## config.mk

```make
export PLATFORM = ihp-sg13g2
export DESIGN_NAME = ram_arbiter_flat
export DESIGN_NICKNAME = d
export VERILOG_FILES = /design/src/rtl/ram_arbiter_if.sv /design/src/rtl/ram_arbiter.sv /design/src/flat_wrapper.sv
export SDC_FILE = /design/constraint.sdc
export NUM_CORES = 1
export LEC_CHECK = 0
export BUFFER_PORTS_ARGS = -buffer_cell sg13g2_buf_2
export CAP_MARGIN = 10
export CORE_MARGIN = 24
export CORE_UTILIZATION = 50
export DETAILED_ROUTE_END_ITERATION = 8
export GPL_ROUTABILITY_DRIVEN = 1
export MAX_ROUTING_LAYER = Metal4
export PLACE_DENSITY = 0.83
export SLEW_MARGIN = 0
export SYNTH_ARGS = -nofsm -noshare
export SYNTH_HDL_FRONTEND = slang
export SYNTH_SLANG_ARGS = --single-unit
```

## constraint.sdc

```tcl
create_clock -name clk -period 2.25 [get_ports clk]
set_input_delay 0.1125 -clock clk [delete_from_list [all_inputs] [get_ports clk]]
set_output_delay 0.1125 -clock clk [all_outputs]
set_load 0.005 [all_outputs]
```

## src/rtl/ram_arbiter_if.sv

```systemverilog
// ram_arbiter_if
// Bus bundle between ram_arbiter and its environment: the three SRAM
// requesters (flash loader, CPU chip-select path, diagnostics engine) and
// the sram64k array port.
//   slave  : arbiter view (requests/ram_rdata in; acks, data, SRAM drive out)
//   master : environment view (the mirror image of slave)
// Signals:
//   load_done, halt                 loader finished / diagnostics holds CPU
//   cpu_req/we/addr/wdata           CPU request (level per access)
//   cpu_rdata, cpu_wait             CPU read data and RWAIT
//   flash_req/we/addr/wdata/ack     flash loader request and ack pulse
//   diag_req/we/addr/wdata/ack      diagnostics request and ack pulse
//   rd_data                         flash/diag read data
//   ram_addr/wdata/cs/we, ram_rdata SRAM port
interface ram_arbiter_if;
  logic        load_done;
  logic        halt;
  logic        cpu_req;
  logic        cpu_we;
  logic [15:0] cpu_addr;
  logic [7:0]  cpu_wdata;
  logic [7:0]  cpu_rdata;
  logic        cpu_wait;
  logic        flash_req;
  logic        flash_we;
  logic [15:0] flash_addr;
  logic [7:0]  flash_wdata;
  logic        flash_ack;
  logic        diag_req;
  logic        diag_we;
  logic [15:0] diag_addr;
  logic [7:0]  diag_wdata;
  logic        diag_ack;
  logic [7:0]  rd_data;
  logic [15:0] ram_addr;
  logic [7:0]  ram_wdata;
  logic        ram_cs;
  logic        ram_we;
  logic [7:0]  ram_rdata;

  modport slave (
    input  load_done, halt, cpu_req, cpu_we, cpu_addr, cpu_wdata,
           flash_req, flash_we, flash_addr, flash_wdata,
           diag_req, diag_we, diag_addr, diag_wdata, ram_rdata,
    output cpu_rdata, cpu_wait, flash_ack, diag_ack, rd_data,
           ram_addr, ram_wdata, ram_cs, ram_we
  );

  modport master (
    output load_done, halt, cpu_req, cpu_we, cpu_addr, cpu_wdata,
           flash_req, flash_we, flash_addr, flash_wdata,
           diag_req, diag_we, diag_addr, diag_wdata, ram_rdata,
    input  cpu_rdata, cpu_wait, flash_ack, diag_ack, rd_data,
           ram_addr, ram_wdata, ram_cs, ram_we
  );
endinterface

```

## src/rtl/ram_arbiter.sv

```systemverilog
// ram_arbiter
// Clocked arbiter/sequencer for the single-port 64 KB SRAM. After reset only
// the flash loader is served (LOAD); once load_done is seen with no flash
// access in flight the block enters run mode and arbitrates CPU and
// diagnostics accesses, one SRAM cycle each (IDLE -> ACCESS -> ACK).
// Ports:
//   clk    48 MHz oscillator clock, rising edge
//   reset  synchronous, active high
//   bus    ram_arbiter_if.slave (requesters + SRAM port)
// Parameter:
//   WR_SETTLE  cycles cpu_req must be high before a CPU write is issued (1..15)
module ram_arbiter #(
  parameter int unsigned WR_SETTLE = 3
) (
  input logic          clk,
  input logic          reset,
  ram_arbiter_if.slave bus
);

  localparam logic [3:0] SETTLE_C = 4'(WR_SETTLE);

  typedef enum logic [1:0] {
    LOAD   = 2'd0,
    IDLE   = 2'd1,
    ACCESS = 2'd2,
    ACK    = 2'd3
  } state_t;

  typedef enum logic [1:0] {
    OWN_NONE  = 2'd0,
    OWN_FLASH = 2'd1,
    OWN_CPU   = 2'd2,
    OWN_DIAG  = 2'd3
  } owner_t;

  state_t     state_r;
  state_t     state_s;
  owner_t     grant_s;
  owner_t     owner_r;
  logic       we_r;
  logic       run_r;
  logic       run_set_s;
  logic       cpu_prev_r;
  logic       cpu_pend_r;
  logic       cpu_fired_r;
  logic [3:0] settle_r;
  logic       after_cpu_r;
  logic       flash_ack_d_r;
  logic       diag_ack_d_r;
  logic       cpu_pend_s;
  logic       flash_pend_s;
  logic       diag_pend_s;

  // A pending CPU access is cancelled the moment cpu_req drops.
  assign cpu_pend_s   = cpu_pend_r & bus.cpu_req;
  // Requesters may keep req high for up to one cycle after their ack, so the
  // ack cycle and the one after it are not treated as a new request.
  assign flash_pend_s = bus.flash_req & ~bus.flash_ack & ~flash_ack_d_r;
  assign diag_pend_s  = bus.diag_req & ~bus.diag_ack & ~diag_ack_d_r;

  // Arbitration and next-state decision.
  always_comb begin
    state_s   = state_r;
    grant_s   = OWN_NONE;
    run_set_s = 1'b0;
    case (state_r)
      LOAD: begin
        // Only reachable between flash accesses, so nothing is in flight here.
        if (bus.load_done) begin
          run_set_s = 1'b1;
          state_s   = IDLE;
        end else if (flash_pend_s) begin
          grant_s = OWN_FLASH;
          state_s = ACCESS;
        end else begin
          state_s = LOAD;
        end
      end
      IDLE: begin
        // CPU first, except directly after a CPU access when diag is waiting.
        if (cpu_pend_s && !(diag_pend_s && after_cpu_r)) begin
          grant_s = OWN_CPU;
          state_s = ACCESS;
        end else if (diag_pend_s) begin
          grant_s = OWN_DIAG;
          state_s = ACCESS;
        end else begin
          state_s = IDLE;
        end
      end
      ACCESS: begin
        state_s = ACK;
      end
      ACK: begin
        if (run_r) begin
          state_s = IDLE;
        end else begin
          state_s = LOAD;
        end
      end
      default: begin
        state_s = LOAD;
      end
    endcase
  end

  // State register.
  always_ff @(posedge clk) begin
    if (reset) begin
      state_r <= LOAD;
    end else begin
      state_r <= state_s;
    end
  end

  // CPU request tracking: exactly one pending access per cpu_req assertion.
  always_ff @(posedge clk) begin
    if (reset) begin
      cpu_prev_r  <= 1'b0;
      cpu_pend_r  <= 1'b0;
      cpu_fired_r <= 1'b0;
      settle_r    <= 4'd0;
    end else begin
      cpu_prev_r <= bus.cpu_req;
      if (!bus.cpu_req) begin
        settle_r    <= 4'd0;
        cpu_pend_r  <= 1'b0;
        cpu_fired_r <= 1'b0;
      end else if (grant_s == OWN_CPU) begin
        cpu_pend_r <= 1'b0;
      end else if (run_r && !cpu_fired_r) begin
        if (!bus.cpu_we) begin
          // Reads go pending on the rising edge of cpu_req.
          if (!cpu_prev_r) begin
            cpu_pend_r  <= 1'b1;
            cpu_fired_r <= 1'b1;
          end
        end else if (settle_r == SETTLE_C) begin
          // Writes wait for the CPU data bus to settle.
          cpu_pend_r  <= 1'b1;
          cpu_fired_r <= 1'b1;
        end else begin
          settle_r <= settle_r + 4'd1;
        end
      end
    end
  end

  // Registered SRAM drive, completion capture, acks and status outputs.
  always_ff @(posedge clk) begin
    if (reset) begin
      run_r         <= 1'b0;
      owner_r       <= OWN_NONE;
      we_r          <= 1'b0;
      after_cpu_r   <= 1'b0;
      flash_ack_d_r <= 1'b0;
      diag_ack_d_r  <= 1'b0;
      bus.ram_cs    <= 1'b0;
      bus.ram_we    <= 1'b0;
      bus.ram_addr  <= 16'h0000;
      bus.ram_wdata <= 8'h00;
      bus.cpu_rdata <= 8'h00;
      bus.rd_data   <= 8'h00;
      bus.flash_ack <= 1'b0;
      bus.diag_ack  <= 1'b0;
      bus.cpu_wait  <= 1'b1;
    end else begin
      if (run_set_s) begin
        run_r <= 1'b1;
      end
      bus.cpu_wait  <= ~run_r | bus.halt;
      flash_ack_d_r <= bus.flash_ack;
      diag_ack_d_r  <= bus.diag_ack;
      after_cpu_r   <= (state_r == ACK) && (owner_r == OWN_CPU);
      bus.flash_ack <= 1'b0;
      bus.diag_ack  <= 1'b0;
      // ram_cs/ram_we are high only during the single ACCESS cycle.
      bus.ram_cs    <= (grant_s != OWN_NONE);
      bus.ram_we    <= 1'b0;
      case (grant_s)
        OWN_FLASH: begin
          owner_r       <= OWN_FLASH;
          we_r          <= bus.flash_we;
          bus.ram_we    <= bus.flash_we;
          bus.ram_addr  <= bus.flash_addr;
          bus.ram_wdata <= bus.flash_wdata;
        end
        OWN_CPU: begin
          owner_r       <= OWN_CPU;
          we_r          <= bus.cpu_we;
          bus.ram_we    <= bus.cpu_we;
          bus.ram_addr  <= bus.cpu_addr;
          bus.ram_wdata <= bus.cpu_wdata;
        end
        OWN_DIAG: begin
          owner_r       <= OWN_DIAG;
          we_r          <= bus.diag_we;
          bus.ram_we    <= bus.diag_we;
          bus.ram_addr  <= bus.diag_addr;
          bus.ram_wdata <= bus.diag_wdata;
        end
        default: begin
          owner_r <= owner_r;
          we_r    <= we_r;
        end
      endcase
      // ram_rdata is valid in ACK, one cycle after ram_cs.
      if (state_r == ACK) begin
        case (owner_r)
          OWN_FLASH: begin
            bus.flash_ack <= 1'b1;
            if (!we_r) begin
              bus.rd_data <= bus.ram_rdata;
            end
          end
          OWN_CPU: begin
            if (!we_r) begin
              bus.cpu_rdata <= bus.ram_rdata;
            end
          end
          OWN_DIAG: begin
            bus.diag_ack <= 1'b1;
            if (!we_r) begin
              bus.rd_data <= bus.ram_rdata;
            end
          end
          default: begin
            bus.rd_data <= bus.rd_data;
          end
        endcase
      end
    end
  end

endmodule

```

## src/flat_wrapper.sv

```systemverilog
// flat-port wrapper written by rule: the top's interface ports become plain ports
module ram_arbiter_flat 
#(
  parameter int unsigned WR_SETTLE = 3
)
  (clk, reset, bus_load_done, bus_halt, bus_cpu_req, bus_cpu_we, bus_cpu_addr, bus_cpu_wdata, bus_flash_req, bus_flash_we, bus_flash_addr, bus_flash_wdata, bus_diag_req, bus_diag_we, bus_diag_addr, bus_diag_wdata, bus_ram_rdata, bus_cpu_rdata, bus_cpu_wait, bus_flash_ack, bus_diag_ack, bus_rd_data, bus_ram_addr, bus_ram_wdata, bus_ram_cs, bus_ram_we);
  ram_arbiter_if bus_i ();
  input logic clk;
  input logic reset;
  input wire logic [$bits(bus_i.load_done)-1:0] bus_load_done;
  input wire logic [$bits(bus_i.halt)-1:0] bus_halt;
  input wire logic [$bits(bus_i.cpu_req)-1:0] bus_cpu_req;
  input wire logic [$bits(bus_i.cpu_we)-1:0] bus_cpu_we;
  input wire logic [$bits(bus_i.cpu_addr)-1:0] bus_cpu_addr;
  input wire logic [$bits(bus_i.cpu_wdata)-1:0] bus_cpu_wdata;
  input wire logic [$bits(bus_i.flash_req)-1:0] bus_flash_req;
  input wire logic [$bits(bus_i.flash_we)-1:0] bus_flash_we;
  input wire logic [$bits(bus_i.flash_addr)-1:0] bus_flash_addr;
  input wire logic [$bits(bus_i.flash_wdata)-1:0] bus_flash_wdata;
  input wire logic [$bits(bus_i.diag_req)-1:0] bus_diag_req;
  input wire logic [$bits(bus_i.diag_we)-1:0] bus_diag_we;
  input wire logic [$bits(bus_i.diag_addr)-1:0] bus_diag_addr;
  input wire logic [$bits(bus_i.diag_wdata)-1:0] bus_diag_wdata;
  input wire logic [$bits(bus_i.ram_rdata)-1:0] bus_ram_rdata;
  output wire logic [$bits(bus_i.cpu_rdata)-1:0] bus_cpu_rdata;
  output wire logic [$bits(bus_i.cpu_wait)-1:0] bus_cpu_wait;
  output wire logic [$bits(bus_i.flash_ack)-1:0] bus_flash_ack;
  output wire logic [$bits(bus_i.diag_ack)-1:0] bus_diag_ack;
  output wire logic [$bits(bus_i.rd_data)-1:0] bus_rd_data;
  output wire logic [$bits(bus_i.ram_addr)-1:0] bus_ram_addr;
  output wire logic [$bits(bus_i.ram_wdata)-1:0] bus_ram_wdata;
  output wire logic [$bits(bus_i.ram_cs)-1:0] bus_ram_cs;
  output wire logic [$bits(bus_i.ram_we)-1:0] bus_ram_we;
  assign bus_i.load_done = bus_load_done;
  assign bus_i.halt = bus_halt;
  assign bus_i.cpu_req = bus_cpu_req;
  assign bus_i.cpu_we = bus_cpu_we;
  assign bus_i.cpu_addr = bus_cpu_addr;
  assign bus_i.cpu_wdata = bus_cpu_wdata;
  assign bus_i.flash_req = bus_flash_req;
  assign bus_i.flash_we = bus_flash_we;
  assign bus_i.flash_addr = bus_flash_addr;
  assign bus_i.flash_wdata = bus_flash_wdata;
  assign bus_i.diag_req = bus_diag_req;
  assign bus_i.diag_we = bus_diag_we;
  assign bus_i.diag_addr = bus_diag_addr;
  assign bus_i.diag_wdata = bus_diag_wdata;
  assign bus_i.ram_rdata = bus_ram_rdata;
  assign bus_cpu_rdata = bus_i.cpu_rdata;
  assign bus_cpu_wait = bus_i.cpu_wait;
  assign bus_flash_ack = bus_i.flash_ack;
  assign bus_diag_ack = bus_i.diag_ack;
  assign bus_rd_data = bus_i.rd_data;
  assign bus_ram_addr = bus_i.ram_addr;
  assign bus_ram_wdata = bus_i.ram_wdata;
  assign bus_ram_cs = bus_i.ram_cs;
  assign bus_ram_we = bus_i.ram_we;
  ram_arbiter #(.WR_SETTLE(WR_SETTLE)) u_core (.clk(clk), .reset(reset), .bus(bus_i));
endmodule
```

-- Word-level counts from Yosys, hierarchy flattened
Cells that the tools add are included.
- register bits: 61
- bits in latches: 0
- memory bits (writable): 0
- memory bits (read-only): 0
- output and inout port bits: 45
- memories: 0
- $add $sub $neg: 1
- multiply operators: 0
- div/mod/pow operators: 0
- order comparisons: 0
- equality and inequality tests: 12
- shifts and indexed selects: 0
- muxes and demuxes: 23
- bitwise gates (word level): 16
- reduce and logical (&&, ||, !) cells: 18
- operator list (kind ; number):
    $pmux 16 s3 ; 1
    $pmux 8 s3 ; 1
    $mux 2 ; 7
    $eq 2x2->1 const B ; 6
    $not 1->1 ; 10
    $mux 1 ; 9
    $reduce_and 3->1 ; 3
    $pmux 2 s4 ; 1
    $reduce_and 4->1 ; 2
    $eq 2x1->1 const B ; 3
    $pmux 1 s3 ; 2
    $pmux 2 s3 ; 1
    $reduce_or 2->1 ; 3
    $and 1x1->1 ; 5
    $add 4x1->4 const B ; 1
    $eq 4x2->1 const B ; 1
    $logic_and 1x1->1 ; 4
    $pmux 2 s2 ; 1
    $reduce_bool 3->1 ; 1
    $reduce_or 3->1 ; 1
    $logic_not 1->1 ; 2
    $logic_not 2->1 ; 1
    $ne 2x1->1 const B ; 1
    $ne 2x2->1 const B ; 1
    2 further kinds ; 2

-- Logic depth before layout (Yosys ltp)
Gate-level depths: netlist of the first run.
- word-level depth: 11
- depth in mapped cells: 7
- depth with buffers taken out: 5

-- Worst setup path after synthesis of the first run
No wires, ideal clock.
- path type: register -> register
- start point: register u_core.state_r[1]
- end point: register u_core.bus.ram_addr[0] (netlist name)
- setup time: 0.136 ns
- arrival time: 0.896 ns
- data required time: 2.114 ns
- path slack: 1.218 ns
- stages on the path, launching flop included: 7
- path buffers: 2
- cells stage by stage: dfrbpq_1 -> or2_1 -> or4_1 -> buf_2 -> buf_2 -> o21ai_1 -> a221oi_1
- cells in the longest elaborated chain, start to end: 4
- elaborated cells on any way between the ends: 8
- those cells by class: eq/ne: 4; mux: 2; reduce/logical: 2
- RTL lines (what ; RTL line ; text):
    start: declaration ; ram_arbiter.sv:36 ; state_t state_r;
    start signal: assignment ; ram_arbiter.sv:112 ; state_r <= state_s;
    $eq 2x1->1 or $logic_not 2->1 (tied branches) ; ram_arbiter.sv:66 ; case (state_r)
    $pmux 2 s2 (*) ; ram_arbiter.sv:66 ;
    $eq 2x2->1 or $eq 2x1->1 (tied branches) ; ram_arbiter.sv:180 ; case (grant_s)
    $pmux 16 s3 or $reduce_bool 3->1 (tied branches) ; -- ;
Every way passes the cells marked *; elsewhere a longest branch is shown, timed or not.
A chain may end at the register's enable or synchronous reset.

-- Worst setup path after layout of the first run
- start point: register u_core.bus.diag_ack (netlist name)
- end point: register u_core.bus.ram_wdata[2] (netlist name)
- cells in the longest elaborated chain, start to end: 10
- elaborated cells on any way between the ends: 14
- those cells by class: eq/ne: 3; mux: 4; bitwise: 3; reduce/logical: 4
- RTL lines (what ; RTL line ; text):
    $not 1->1 (*) ; ram_arbiter.sv:59 ; assign diag_pend_s = bus.diag_req & ~bus.diag_ack & ~diag_ack_d_r;
    $and 1x1->1 (*) (2 in series) ; ram_arbiter.sv:59 ;
    $logic_and 1x1->1 ; ram_arbiter.sv:81 ; if (cpu_pend_s && !(diag_pend_s && after_cpu_r)) begin
    $logic_not 1->1 ; ram_arbiter.sv:81 ;
    $logic_and 1x1->1 ; ram_arbiter.sv:81 ;
    $mux 2 (*) ; ram_arbiter.sv:81 ;
    $pmux 2 s2 (*) ; ram_arbiter.sv:66 ;
    $eq 2x2->1 or $eq 2x1->1 (tied branches) ; ram_arbiter.sv:180 ;
    $pmux 8 s3 or $reduce_bool 3->1 (tied branches) ; -- ;
Marks and branches as above.

==> metrics.md, run 1 <==
| Metric | Value |
|---|---|
| Net count of the finished layout | 633 |
| Total number of vias | 3,027 |
| Required time of the worst setup path | 2.43 ns |
| Count of pins on the block boundary | 135 |
| Number of standard cells in the layout, taps in and fillers out | 544 |
| Max-fanout violation count | 1 |
| Synthesis-stage register bit count | 61 |
| ANT cells | 0 |
| Ranking of synthesized cells by area | dfrbpq_1, a221oi_1, a22oi_1 |
| Area inside the core boundary | 0.01019 sq mm |
| Startpoint kind of the worst setup timing path | flip-flop |
| Area delta synth->final | 41.75% |
| Highest attainable clock frequency | 710.2 MHz |
| Slowest stage cell on the critical path | o21ai_1 |
| Post-Route WL | 14,170 microns |
| Max-Slew Margin vs Limit | 0.8967 |
| Via count of the first global-routing pass | 3,156 |
| Most used standard cells in the synthesized netlist | dfrbpq_1, nand2_1, inv_1 |
| Number of clock sinks | 61 |
| Clock network latency to the later pin of the worst-skew pair | 0.33 ns |
| Arrival @ worst endpoint | 1.59 ns |
| TritonCTS clock tree | built |
| Ordered list of cells on the worst path | nand2b_1 -> o21ai_1 -> a21oi_2 -> buf_1 -> buf_1 -> a221oi_1 |
| Total power of the final layout | 2.694 mW |
| Placement Rows | 26 |
| Die ar. | 0.02302 sq mm |
| Worst path most repeated cell | buf_1 |
| Worst Setup Path Type | reg -> reg |
| Area share of the largest cell type after synthesis | 0.5556 |
| Die extent in y | 151.7 microns |
| Overflow left after global routing | 0 |
| Post-DP HPWL | 11,330 microns |
| Cell area power density | 353.2 mW/mm^2 |
| Starting DRT DRC Count | 202 |
| Leak | 207.3 nW |
| Final number of setup-violating endpoints | 0 |
| Wire length of the first global-routing pass | 21,080 microns |
| Cells resized by post-CTS repair | 0 |
| DRT Metal2 WL | 7718 microns |
| Starting utilization of the core area | 0.5280 |
| CTS Buffer Depth | 2 |
| CP Capture Type | flip-flop |
| Maximum number of pins on one net before global-route repair | 17 |
| Synth Instances | 311 |
| # H-tree levels | 4 |
| DRC violation count after routing | 0 |
| Proportion of layout cells with a drive suffix above 1 | 0.2868 |
| CP max FO | 8 |
| Cell family contributing the most delay on the critical path | compound AO/OA/AOI/OAI gates |
| Worst clock skew on the final layout | 0.004364 ns |
| Hold Violations, Final | 0 |
| Path class of the lowest-slack min-delay path | in -> reg |
| RSZ-0062 raised after global routing | false |
| Clock root buffer | buf_4 |
| Worst Tran Pin Value | 0.2590 ns |
| Total CTS buffers | 17 |
| Cell variety after synth | 30 |
| ANT nets after route | 0 |
| Post-synthesis sequential area ratio | 0.5556 |
| Cell Area, Synth | 0.005380 sq mm |
| Amount of wire on Metal3 after detailed routing | 5736 microns |
| Well-tap cell count | 0 |
| Number of detailed-route iterations in the first pass | 4 |
| Library cell occupying the most area in the post-synthesis netlist | dfrbpq_1 |
| Global placement routability congestion | 0.6905 |
| Cell count after placement | 509 |
| DP Worst Slack | 0.8708 ns |
| Avg Vias per Cell | 5.564 |
| Count of input and output buffers | 134 |
| Maximum cell stage delay along the critical path | 0.23 ns |
| Max-Cap Viols | 0 |
| Clk slew on worst S/H paths | 0.03 ns |
| Amount of wire on Metal4 after detailed routing | 718 microns |
| Mapped Avg Cell Area | 17.30 sq um |
| Result of the run | finished, violations left |
| Routed length per placed instance | 26.05 microns |
| Most frequent cell after synthesis | dfrbpq_1 |
| Worst path bufs/invs | 2 |
| Total negative setup slack | 0 ns |
| Antenna violations before repair | 0 |
| Minimum setup slack in the final design | 0.8419 ns |
| Main synth FF type | dfrbpq_1 |
| Violated checks | max-fanout violations |
| Period Utilization, post-route | 0.6258 |
| Worst supply voltage drop on vdd | 2596 uV |
| Chip width | 151.7 microns |
| Minimum clock period after layout | 1.408 ns |
| Max-slew violation total from the final report | 0 |
| Global-route total usage across every layer | 0.1143 |
| Warning count from the yosys run | 1 |
| Smallest hold slack | 0.02023 ns |
power breakdown:
group	total [mW]	internal, mW	switching, mW
combinational	0.273	0.133	0.140
clock	0.841	0.538	0.303
sequential	1.58	1.55	0.0268
total	2.69	2.22	0.470
logic make-up (layout without fill, tap and decap cells):
group	Yosys count	after routing	share of synthesized area
compound gates	108	108	0.2174
simple gates	90	90	0.1491
flops	61	61	0.5556
buf+inv	50	223	0.07387
other cells	1	61	0.001349
xor+xnor	1	1	0.002699
flip-flops by register name, indices dropped and copies added, names as in the netlist, 2 cells and up:
register	flops
u_core.bus.cpu_rdata	8
u_core.bus.ram_addr	16
u_core.bus.ram_wdata	8
u_core.bus.rd_data	8
u_core.owner_r	2
u_core.settle_r	4
u_core.state_r	2
per-layer routing:
layer / vias up / share of wire / global-route usage
Metal1: 1561 / - / -
Metal5: - / 0 / -
Metal3: 115 / 0.40 / 0.1174
Metal2: 1351 / 0.54 / 0.2232
Metal4: 0 / 0.051 / 0.001554
final cells by class:
type,count,area (sq um)
Clock buffer,17,391.9
Clock inverter,3,16.33
Fill cell,471,2564
Inverter,29,157.9
Multi-Input combinational cell,199,1987
Sequential cell,61,2988
Tie cell,61,442.7
Timing Repair Buffer,174,1642
worst register-to-register path: stages (launching register included):
cell	delay, ns
dfrbpq_1	0.19
nand2b_1	0.10
o21ai_1	0.23
a21oi_2	0.21
buf_1	0.19
buf_1	0.18
a221oi_1	0.17
stage by stage:
stage | utilization | instance area, sq um
finish | 0.7484 | 7626
global route | 0.7484 | 7626
CTS | 0.7436 | 7577
detailed placement | 0.6843 | 6973
global placement | 0.6843 | 6973
floorplan | - | 5815
cells in the final DEF, fill, tap and decap left out, types with 2 or more instances in the layout:
cell             n
a22oi_1         25
buf_1           25
a21oi_1         28
nor2_1          10
inv_1           32
tiehi           61
nor4_2           2
buf_2          134
nand2_1         33
dlygate4sd3_1   15
nor2b_1         10
nand3b_1         2
nor3_1           4
dfrbpq_1        61
nand4_1          2
a221oi_1        25
and2_1           5
o21ai_1         28
buf_8           16
nand2b_1        12
and3_1           4
final timing paths:
path / startpoint / endpoint / slack, ns / cells after the start
worst max-delay path: u_core.bus.diag_ack / u_core.bus.ram_wdata[2] / 0.84 / 6
worst min register to register: u_core.settle_r[1] / u_core.settle_r[1] / 0.30 / 2
worst min-delay path: bus_diag_wdata[1] / u_core.bus.ram_wdata[1] / 0.02 / 3
worst max register to register: u_core.bus.diag_ack / u_core.bus.ram_wdata[2] / 0.84 / 6
what timing repair did:
action                    4_1_cts  5_1_grt
setup buffers                   0        0
hold endpoints to repair       20        3
hold buffers                   12        3
No activity file was read; power rests on OpenSTA's default activity.
==> run 2, diff against run 1 <==
--- a/config.mk
+++ b/config.mk
@@ -5,6 +5,7 @@
 export SDC_FILE = /design/constraint.sdc
 export NUM_CORES = 1
 export LEC_CHECK = 0
+export ABC_AREA = 1
 export BUFFER_PORTS_ARGS = -buffer_cell sg13g2_buf_2
 export CAP_MARGIN = 10
 export CORE_MARGIN = 24
@@ -12,7 +13,7 @@
 export DETAILED_ROUTE_END_ITERATION = 8
 export GPL_ROUTABILITY_DRIVEN = 1
 export MAX_ROUTING_LAYER = Metal4
-export PLACE_DENSITY = 0.83
+export PLACE_DENSITY = 0.81
 export SLEW_MARGIN = 0
 export SYNTH_ARGS = -nofsm -noshare
 export SYNTH_HDL_FRONTEND = slang
==> constraint.sdc (replaced) <==
create_clock -name clk -period 1.5 [get_ports clk]
set_input_delay 0.075 -clock clk [delete_from_list [all_inputs] [get_ports clk]]
set_output_delay 0.075 -clock clk [all_outputs]
set_load 0.005 [all_outputs]
==> run 2 against run 1 <==
Net effect:
- flip-flop and latch count unchanged
- clock skew about the same
- synthesized cell count increased by 32%
- power increased by 60%
- the flow still finishes with violations (max-fanout violations)
- clock power increased by 52%
==> metrics.md, run 2 <==
| Metric | Value |
|---|---|
| Starting utilization of the core area | 0.5190 (-0.009002) |
| Proportion of layout cells with a drive suffix above 1 | 0.2697 (-0.01707) |
| Die extent in y | 157.6 microns (+3.9%) |
| Minimum clock period after layout | 1.363 ns (-0.04480 ns) |
| Violated checks | max-fanout violations |
| Worst Tran Pin Value | 0.3673 ns (+0.1083 ns) |
| Maximum number of pins on one net before global-route repair | 17 (unchanged) |
| Number of clock sinks | 61 (unchanged) |
| Starting DRT DRC Count | 187 (-7.4%) |
| Result of the run | finished, violations left |
| Worst supply voltage drop on vdd | 28,100 uV (+980%) |
| Wire length of the first global-routing pass | 24,300 microns (+15%) |
| Most used standard cells in the synthesized netlist | nand2_1, dfrbpq_1, o21ai_1 |
| Total negative setup slack | 0 ns (unchanged) |
| Cell variety after synth | 25 (-17%) |
| Ranking of synthesized cells by area | dfrbpq_1, o21ai_1, nand2_1 |
| Number of standard cells in the layout, taps in and fillers out | 660 (+21%) |
| Count of input and output buffers | 134 (unchanged) |
| Worst clock skew on the final layout | 0.004792 ns (+0.0004283 ns) |
| Mapped Avg Cell Area | 14.70 sq um (-15%) |
| Post-Route WL | 15,930 microns (+12%) |
| TritonCTS clock tree | built |
| Routed length per placed instance | 24.14 microns (-7.3%) |
| Required time of the worst setup path | 1.70 ns (-0.73 ns) |
| Total number of vias | 3,530 (+17%) |
| Leak | 254.2 nW (+23%) |
| Maximum cell stage delay along the critical path | 0.29 ns (+0.06 ns) |
| Max-fanout violation count | 1 (unchanged) |
| Cell count after placement | 613 (+20%) |
| Global placement routability congestion | 0.7102 (+2.9%) |
| Well-tap cell count | 0 (unchanged) |
| Period Utilization, post-route | 0.9089 (+0.2831) |
| Max-Cap Viols | 0 (unchanged) |
| Arrival @ worst endpoint | 1.57 ns (-0.02 ns) |
| Synthesis-stage register bit count | 61 (unchanged) |
| Number of inserted filler cells in the final layout | 534 (+13%) |
| Clock network latency to the later pin of the worst-skew pair | 0.33 ns (about the same) |
| Multi-input gate area | 0.002547 sq mm (+28%) |
| Most frequent cells in the layout | buf_2, nand2_1, dfrbpq_1, tiehi, o21ai_1 |
| Area inside the core boundary | 0.01158 sq mm (+14%) |
| Avg Vias per Cell | 5.348 (-3.9%) |
| Max-Slew Margin vs Limit | 0.8535 (-0.04318) |
| Final number of setup-violating endpoints | 0 (unchanged) |
| ANT nets after route | 0 (unchanged) |
| Most frequent cell after synthesis | nand2_1 |
| Antenna violations before repair | 0 (unchanged) |
| Die ar. | 0.02485 sq mm (+8.0%) |
| Post-synthesis sequential area ratio | 0.4971 (-0.05844) |
| Net count of the finished layout | 749 (+18%) |
| Path class of the lowest-slack min-delay path | in -> reg |
| Placement Rows | 28 (+7.7%) |
| Warning count from the yosys run | 1 (unchanged) |
| Cell family contributing the most delay on the critical path | simple AND/OR/NAND/NOR gates |
| Total power of the final layout | 4.317 mW (+60%) |
| Area share of the largest cell type after synthesis | 0.4971 (-0.05844) |
| Clock root buffer | buf_4 |
| Synth Instances | 409 (+32%) |
| Post-DP HPWL | 12,770 microns (+13%) |
| Via count of the first global-routing pass | 3,658 (+16%) |
| DP Worst Slack | 0.1200 ns (-0.7507 ns) |
| Cell Area, Synth | 0.006011 sq mm (+12%) |
| Startpoint kind of the worst setup timing path | flip-flop |
| Highest attainable clock frequency | 733.5 MHz (+3.3%) |
| Library cell occupying the most area in the post-synthesis netlist | dfrbpq_1 |
| Leading cell type in the layout, fill and taps excluded | buf_2 |
| Total CTS buffers | 17 (unchanged) |
| CTS Buffer Depth | 2 (unchanged) |
| Main synth FF type | dfrbpq_1 |
| Count of pins on the block boundary | 135 (unchanged) |
| Number of detailed-route iterations in the first pass | 4 (unchanged) |
| CP max FO | 8 (unchanged) |
| Reg area | 0.002988 sq mm (unchanged) |
| Worst path bufs/invs | 1 (-1) |
| Worst Setup Path Type | reg -> reg |
| Global-route total usage across every layer | 0.1227 (+0.008355) |
| Area delta synth->final | 41.17% |
| Final core utilization | 0.7326 (-0.01578) |
| Clk slew on worst S/H paths | 0.03 ns (about the same) |
| Slowest stage cell on the critical path | nand3_1 |
| Cell area power density | 508.7 mW/mm^2 (+44%) |
| Max-slew violation total from the final report | 0 (unchanged) |
| # H-tree levels | 4 (unchanged) |
| DRC violation count after routing | 0 (unchanged) |
| Minimum setup slack in the final design | 0.1367 ns (-0.7052 ns) |
| CP Capture Type | flip-flop |
| Worst path most repeated cell | nor2_1 |
| Overflow left after global routing | 0 (unchanged) |
| Ordered list of cells on the worst path | nor2_1 -> nand3_1 -> nand2_2 -> buf_1 -> o21ai_1 -> nor2_1 |
| ANT cells | 0 (unchanged) |
| RSZ-0062 raised after global routing | false |
| Chip width | 157.6 microns (+3.9%) |
| Most flops, register | u_core.bus.ram_addr |
| Max FFs per register | 16 (unchanged) |
| Hold Violations, Final | 0 (unchanged) |
run 2: cell types whose count changed after synthesis, moves of 24 or more:
cell | previous run | this run
nor2_1 | 10 | 52
nand2_1 | 33 | 64
nand4_1 | 2 | 26
a221oi_1 | 25 | 0
o21ai_1 | 28 | 55
a22oi_1 | 25 | 1
run 2: metal layers:
metal,track usage,wire length [microns]
Metal5,-,0
Metal4,0.004091,720
Metal3,0.1312,6600
Metal2,0.2302,8610
run 2: final timing paths:
kind | from | to | slack [ns] | cells after the start
max reg2reg | u_core.state_r[1] | u_core.bus.ram_wdata[3] | 0.14 | 6
min reg2reg | u_core.bus.rd_data[4] | u_core.bus.rd_data[4] | 0.29 | 2
min | bus_diag_addr[12] | u_core.bus.ram_addr[12] | 0.008 | 4
max | u_core.state_r[1] | u_core.bus.ram_wdata[3] | 0.14 | 6
run 2: cells by family (layout without fill, tap and decap cells):
| kind of cell | count (synthesis) | count (layout) | share of synthesized area |
|---|---|---|---|
| buf+inv | 57 | 248 | 0.07788 |
| simple gates | 205 | 205 | 0.2925 |
| other cells | 1 | 61 | 0.001207 |
| xor+xnor | 3 | 3 | 0.007244 |
| flops | 61 | 61 | 0.4971 |
| compound gates | 82 | 82 | 0.1241 |
run 2: worst register-to-register path, delay by kind of cell, from the launching register on:
| kind | cells | stage delay (ns) |
|---|---|---|
| buf+inv | 1 | 0.24 |
| compound gates | 1 | 0.09 |
| simple gates | 4 | 0.68 |
| flops | 1 | 0.22 |
run 2: report_power, final:
group / total (mW) / internal [mW] / switching, mW
registers: 2.42 / 2.37 / 0.0500
clock network: 1.28 / 0.808 / 0.475
logic: 0.609 / 0.287 / 0.322
total: 4.32 / 3.47 / 0.848
run 2: through the flow:
| step | area (sq um) | hold slack (ns) |
|---|---|---|
| 2_1_floorplan | 6447 | 0.1277 |
| 3_3_place_gp | 7635 | 0.2451 |
| 3_5_place_dp | 7635 | 0.2490 |
| 4_1_cts | 8468 | 0.00008885 |
| 5_1_grt | 8486 | 0.001027 |
| 6_report | 8486 | 0.008117 |
run 2: area by class of cell:
class	instances	area share
Clock inverter	3	0.001924
Sequential cell	61	0.3521
Clock buffer	17	0.04618
Timing Repair Buffer	198	0.2277
Inverter	30	0.01967
Multi-Input combinational cell	290	0.3002
Tie cell	61	0.05217
run 2: timing repair:
action | in CTS | in global routing
hold buffers | 26 | 1
setup endpoints to repair | 0 | 5
setup buffers | 0 | 0
resized for setup | 0 | 1
endpoints found under the hold margin | 35 | 1
==> run 3, diff against run 2 <==
--- a/config.mk
+++ b/config.mk
@@ -13,7 +13,7 @@
 export DETAILED_ROUTE_END_ITERATION = 8
 export GPL_ROUTABILITY_DRIVEN = 1
 export MAX_ROUTING_LAYER = Metal4
-export PLACE_DENSITY = 0.81
+export PLACE_DENSITY = 0.89
 export SLEW_MARGIN = 0
 export SYNTH_ARGS = -nofsm -noshare
 export SYNTH_HDL_FRONTEND = slang
==> run 3 against run 2 <==
Net effect:
- the flow still finishes with violations (max-fanout violations)
- hold slack better by 0.0022 ns
- register-to-register slack hardly changed
- setup slack better by 0.0044 ns
- first-iteration DRC count is 19% higher
- count of clock-buffer cells in the layout stayed put
- via count is 0.40% higher
- cell count is 0.15% lower
- utilization is 0.16 points higher
- design area is 0.21% higher
- die area stayed put
==> metrics.md, run 3 (same netlist as run 2, synthesis figures left out) <==
| Metric | Value |
|---|---|
| Highest attainable clock frequency | 735.9 MHz (+0.32%) |
| Path class of the lowest-slack min-delay path | in -> reg |
| Global placement routability congestion | 0.7159 (+0.80%) |
| Area inside the core boundary | 0.01158 sq mm (unchanged) |
| Cell depth of the worst min-delay path | 4 (unchanged) |
| Max FFs per register | 16 (unchanged) |
| Beginning of the worst hold path | bus_diag_wdata[2] |
| Leading cell type in the layout, fill and taps excluded | buf_2 |
| Die ar. | 0.02485 sq mm (unchanged) |
| Maximum number of pins on one net before global-route repair | 17 (unchanged) |
| Hold Violations, Final | 0 (unchanged) |
| Proportion of layout cells with a drive suffix above 1 | 0.2762 (+0.006479) |
| Post-Route WL | 16,510 microns (+3.6%) |
| Period Utilization, post-route | 0.9060 (-0.002922) |
| Cell area power density | 507.8 mW/mm^2 (-0.18%) |
| ANT cells | 0 (unchanged) |
| Most frequent cells in the layout | buf_2, nand2_1, dfrbpq_1, tiehi, o21ai_1 |
| Chip width | 157.6 microns (unchanged) |
| Net count of the finished layout | 748 (-0.13%) |
| Die extent in y | 157.6 microns (unchanged) |
| Worst path bufs/invs | 4 (+3) |
| ANT nets after route | 0 (unchanged) |
| Max-Slew Margin vs Limit | 0.8485 (-0.005069) |
| Number of inserted filler cells in the final layout | 539 (+0.94%) |
| Clk slew on worst S/H paths | 0.03 ns (about the same) |
| Max-Cap Viols | 0 (unchanged) |
| Ordered list of cells on the worst path | inv_2 -> nor2_2 -> buf_1 -> buf_1 -> buf_1 -> nand4_1 -> nand2_1 -> nor2_1 -> nor2_1 |
| Most flops, register | u_core.bus.ram_addr |
| Max-fanout violation count | 1 (unchanged) |
| Reg area | 0.002988 sq mm (unchanged) |
| Number of detailed-route iterations in the first pass | 4 (unchanged) |
| Slowest stage cell on the critical path | dfrbpq_1 |
| Endpoint of the most critical register-to-register path | u_core.bus.ram_addr[13] |
| Count of pins on the block boundary | 135 (unchanged) |
| Area delta synth->final | 41.47% |
| Well-tap cell count | 0 (unchanged) |
| Startpoint kind of the worst setup timing path | flip-flop |
| Cells resized by post-CTS repair | 0 (unchanged) |
| Required time of the worst setup path | 1.70 ns (about the same) |
| Number of clock sinks | 61 (unchanged) |
| # H-tree levels | 4 (unchanged) |
| Violated checks | max-fanout violations |
| Total number of vias | 3,544 (+0.40%) |
| DP Worst Slack | 0.1817 ns (+0.06164 ns) |
| Overflow left after global routing | 0 (unchanged) |
| Clock root buffer | buf_4 |
| Starting DRT DRC Count | 223 (+19%) |
| Antenna violations before repair | 0 (unchanged) |
| Worst path most repeated cell | buf_1 |
| Multi-input gate area | 0.002547 sq mm (unchanged) |
| Total power of the final layout | 4.318 mW (about the same) |
| Worst Tran Pin Value | 0.3800 ns (+0.01271 ns) |
| Clock network latency to the later pin of the worst-skew pair | 0.33 ns (about the same) |
| Placement Rows | 28 (unchanged) |
| Minimum clock period after layout | 1.359 ns (-0.004383 ns) |
| Routed length per placed instance | 25.06 microns (+3.8%) |
| Arrival @ worst endpoint | 1.55 ns (-0.02 ns) |
| CP Capture Type | flip-flop |
| Via count of the first global-routing pass | 3,541 (-3.2%) |
| TritonCTS clock tree | built |
| Final number of setup-violating endpoints | 0 (unchanged) |
| Setup slack of the worst register-to-register path | 0.14 ns (about the same) |
| Avg Vias per Cell | 5.378 (+0.55%) |
| Worst clock skew on the final layout | 0.002692 ns (-0.002101 ns) |
| Leak | 248.3 nW (-2.3%) |
| Total CTS buffers | 17 (unchanged) |
| Global-route total usage across every layer | 0.1243 (+0.001579) |
| Cell family contributing the most delay on the critical path | buffers and inverters |
| Count of input and output buffers | 134 (unchanged) |
| Post-DP HPWL | 13,110 microns (+2.6%) |
| CP max FO | 8 (unchanged) |
| Max-slew violation total from the final report | 0 (unchanged) |
| Worst supply voltage drop on vdd | 8785 uV (-69%) |
| Worst Setup Path Type | reg -> reg |
| Cell count of the worst reg-to-reg path | 9 (+3) |
| RSZ-0062 raised after global routing | false |
| Minimum setup slack in the final design | 0.1410 ns (+0.004383 ns) |
| Result of the run | finished, violations left |
| Total negative setup slack | 0 ns (unchanged) |
| DRC violation count after routing | 0 (unchanged) |
| CTS Buffer Depth | 2 (unchanged) |
| Maximum cell stage delay along the critical path | 0.22 ns (-0.07 ns) |
| Worst flop-to-flop path startpoint | u_core.state_r[0] |
| Starting utilization of the core area | 0.5190 (unchanged) |
| Wire length of the first global-routing pass | 24,570 microns (+1.1%) |
| Terminating pin of the worst hold path | u_core.bus.ram_wdata[2] |
-- run 3: cell type report --
class / instances / share of cell area
sequential: 61 / 0.3514
tie: 61 / 0.05206
inverter: 30 / 0.01963
timing repair buffer: 197 / 0.2294
clock buffer: 17 / 0.04608
multi-input combinational: 290 / 0.2996
clock inverter: 3 / 0.001920
-- run 3: how the worst max path moves through the flow --
stage / to / slack [ns] / from / cells past startpoint
after floorplan: u_core.bus.ram_addr[10] / 0.50 / u_core.state_r[0] / 9
after global placement: u_core.bus.ram_addr[0] / 0.27 / u_core.state_r[0] / 9
after detailed placement: u_core.bus.ram_addr[13] / 0.18 / u_core.state_r[0] / 9
after CTS: u_core.bus.ram_addr[13] / 0.16 / u_core.state_r[0] / 9
after global routing: u_core.bus.ram_addr[13] / 0.02 / u_core.state_r[0] / 9
final: u_core.bus.ram_addr[13] / 0.14 / u_core.state_r[0] / 9
-- run 3: what timing repair did --
item                       4_1_cts  5_1_grt
setup buffers                    0        0
setup endpoints to repair        0        0
hold buffers                    23        1
hold endpoints to repair        35        1
-- run 3: metal layers --
| metal | routed length [microns] | share of wire | vias up | GRT usage |
|---|---|---|---|---|
| Metal1 | - | - | 1842 | - |
| Metal3 | 6738 | 0.41 | 129 | 0.1271 |
| Metal5 | 0 | 0 | - | - |
| Metal2 | 9057 | 0.55 | 1573 | 0.2436 |
| Metal4 | 717 | 0.043 | 0 | 0.001302 |
-- run 3: worst register-to-register path: cells and delay by family, from the launching register on --
kind | cells | stage delay (ns)
buffers and inverters | 4 | 0.58
DFF | 1 | 0.22
and+or+nand+nor | 5 | 0.41
-- run 3: per-stage QoR --
| step | hold slack (ns) | util | std cells | area [sq um] |
|---|---|---|---|---|
| 2_1_floorplan | 0.1277 | - | 469 | 6447 |
| 3_3_place_gp | 0.2494 | 0.6645 | 614 | 7697 |
| 3_5_place_dp | 0.2448 | 0.6651 | 615 | 7704 |
| 4_1_cts | 0.001142 | 0.7328 | 658 | 8488 |
| 6_report | 0.01029 | 0.7342 | 659 | 8504 |
| 5_1_grt | 0.002763 | 0.7342 | 659 | 8504 |
-- run 3: power breakdown --
part | internal (mW) | switching (mW)
clock network | 0.807 | 0.461
registers | 2.37 | 0.0535
logic | 0.296 | 0.326
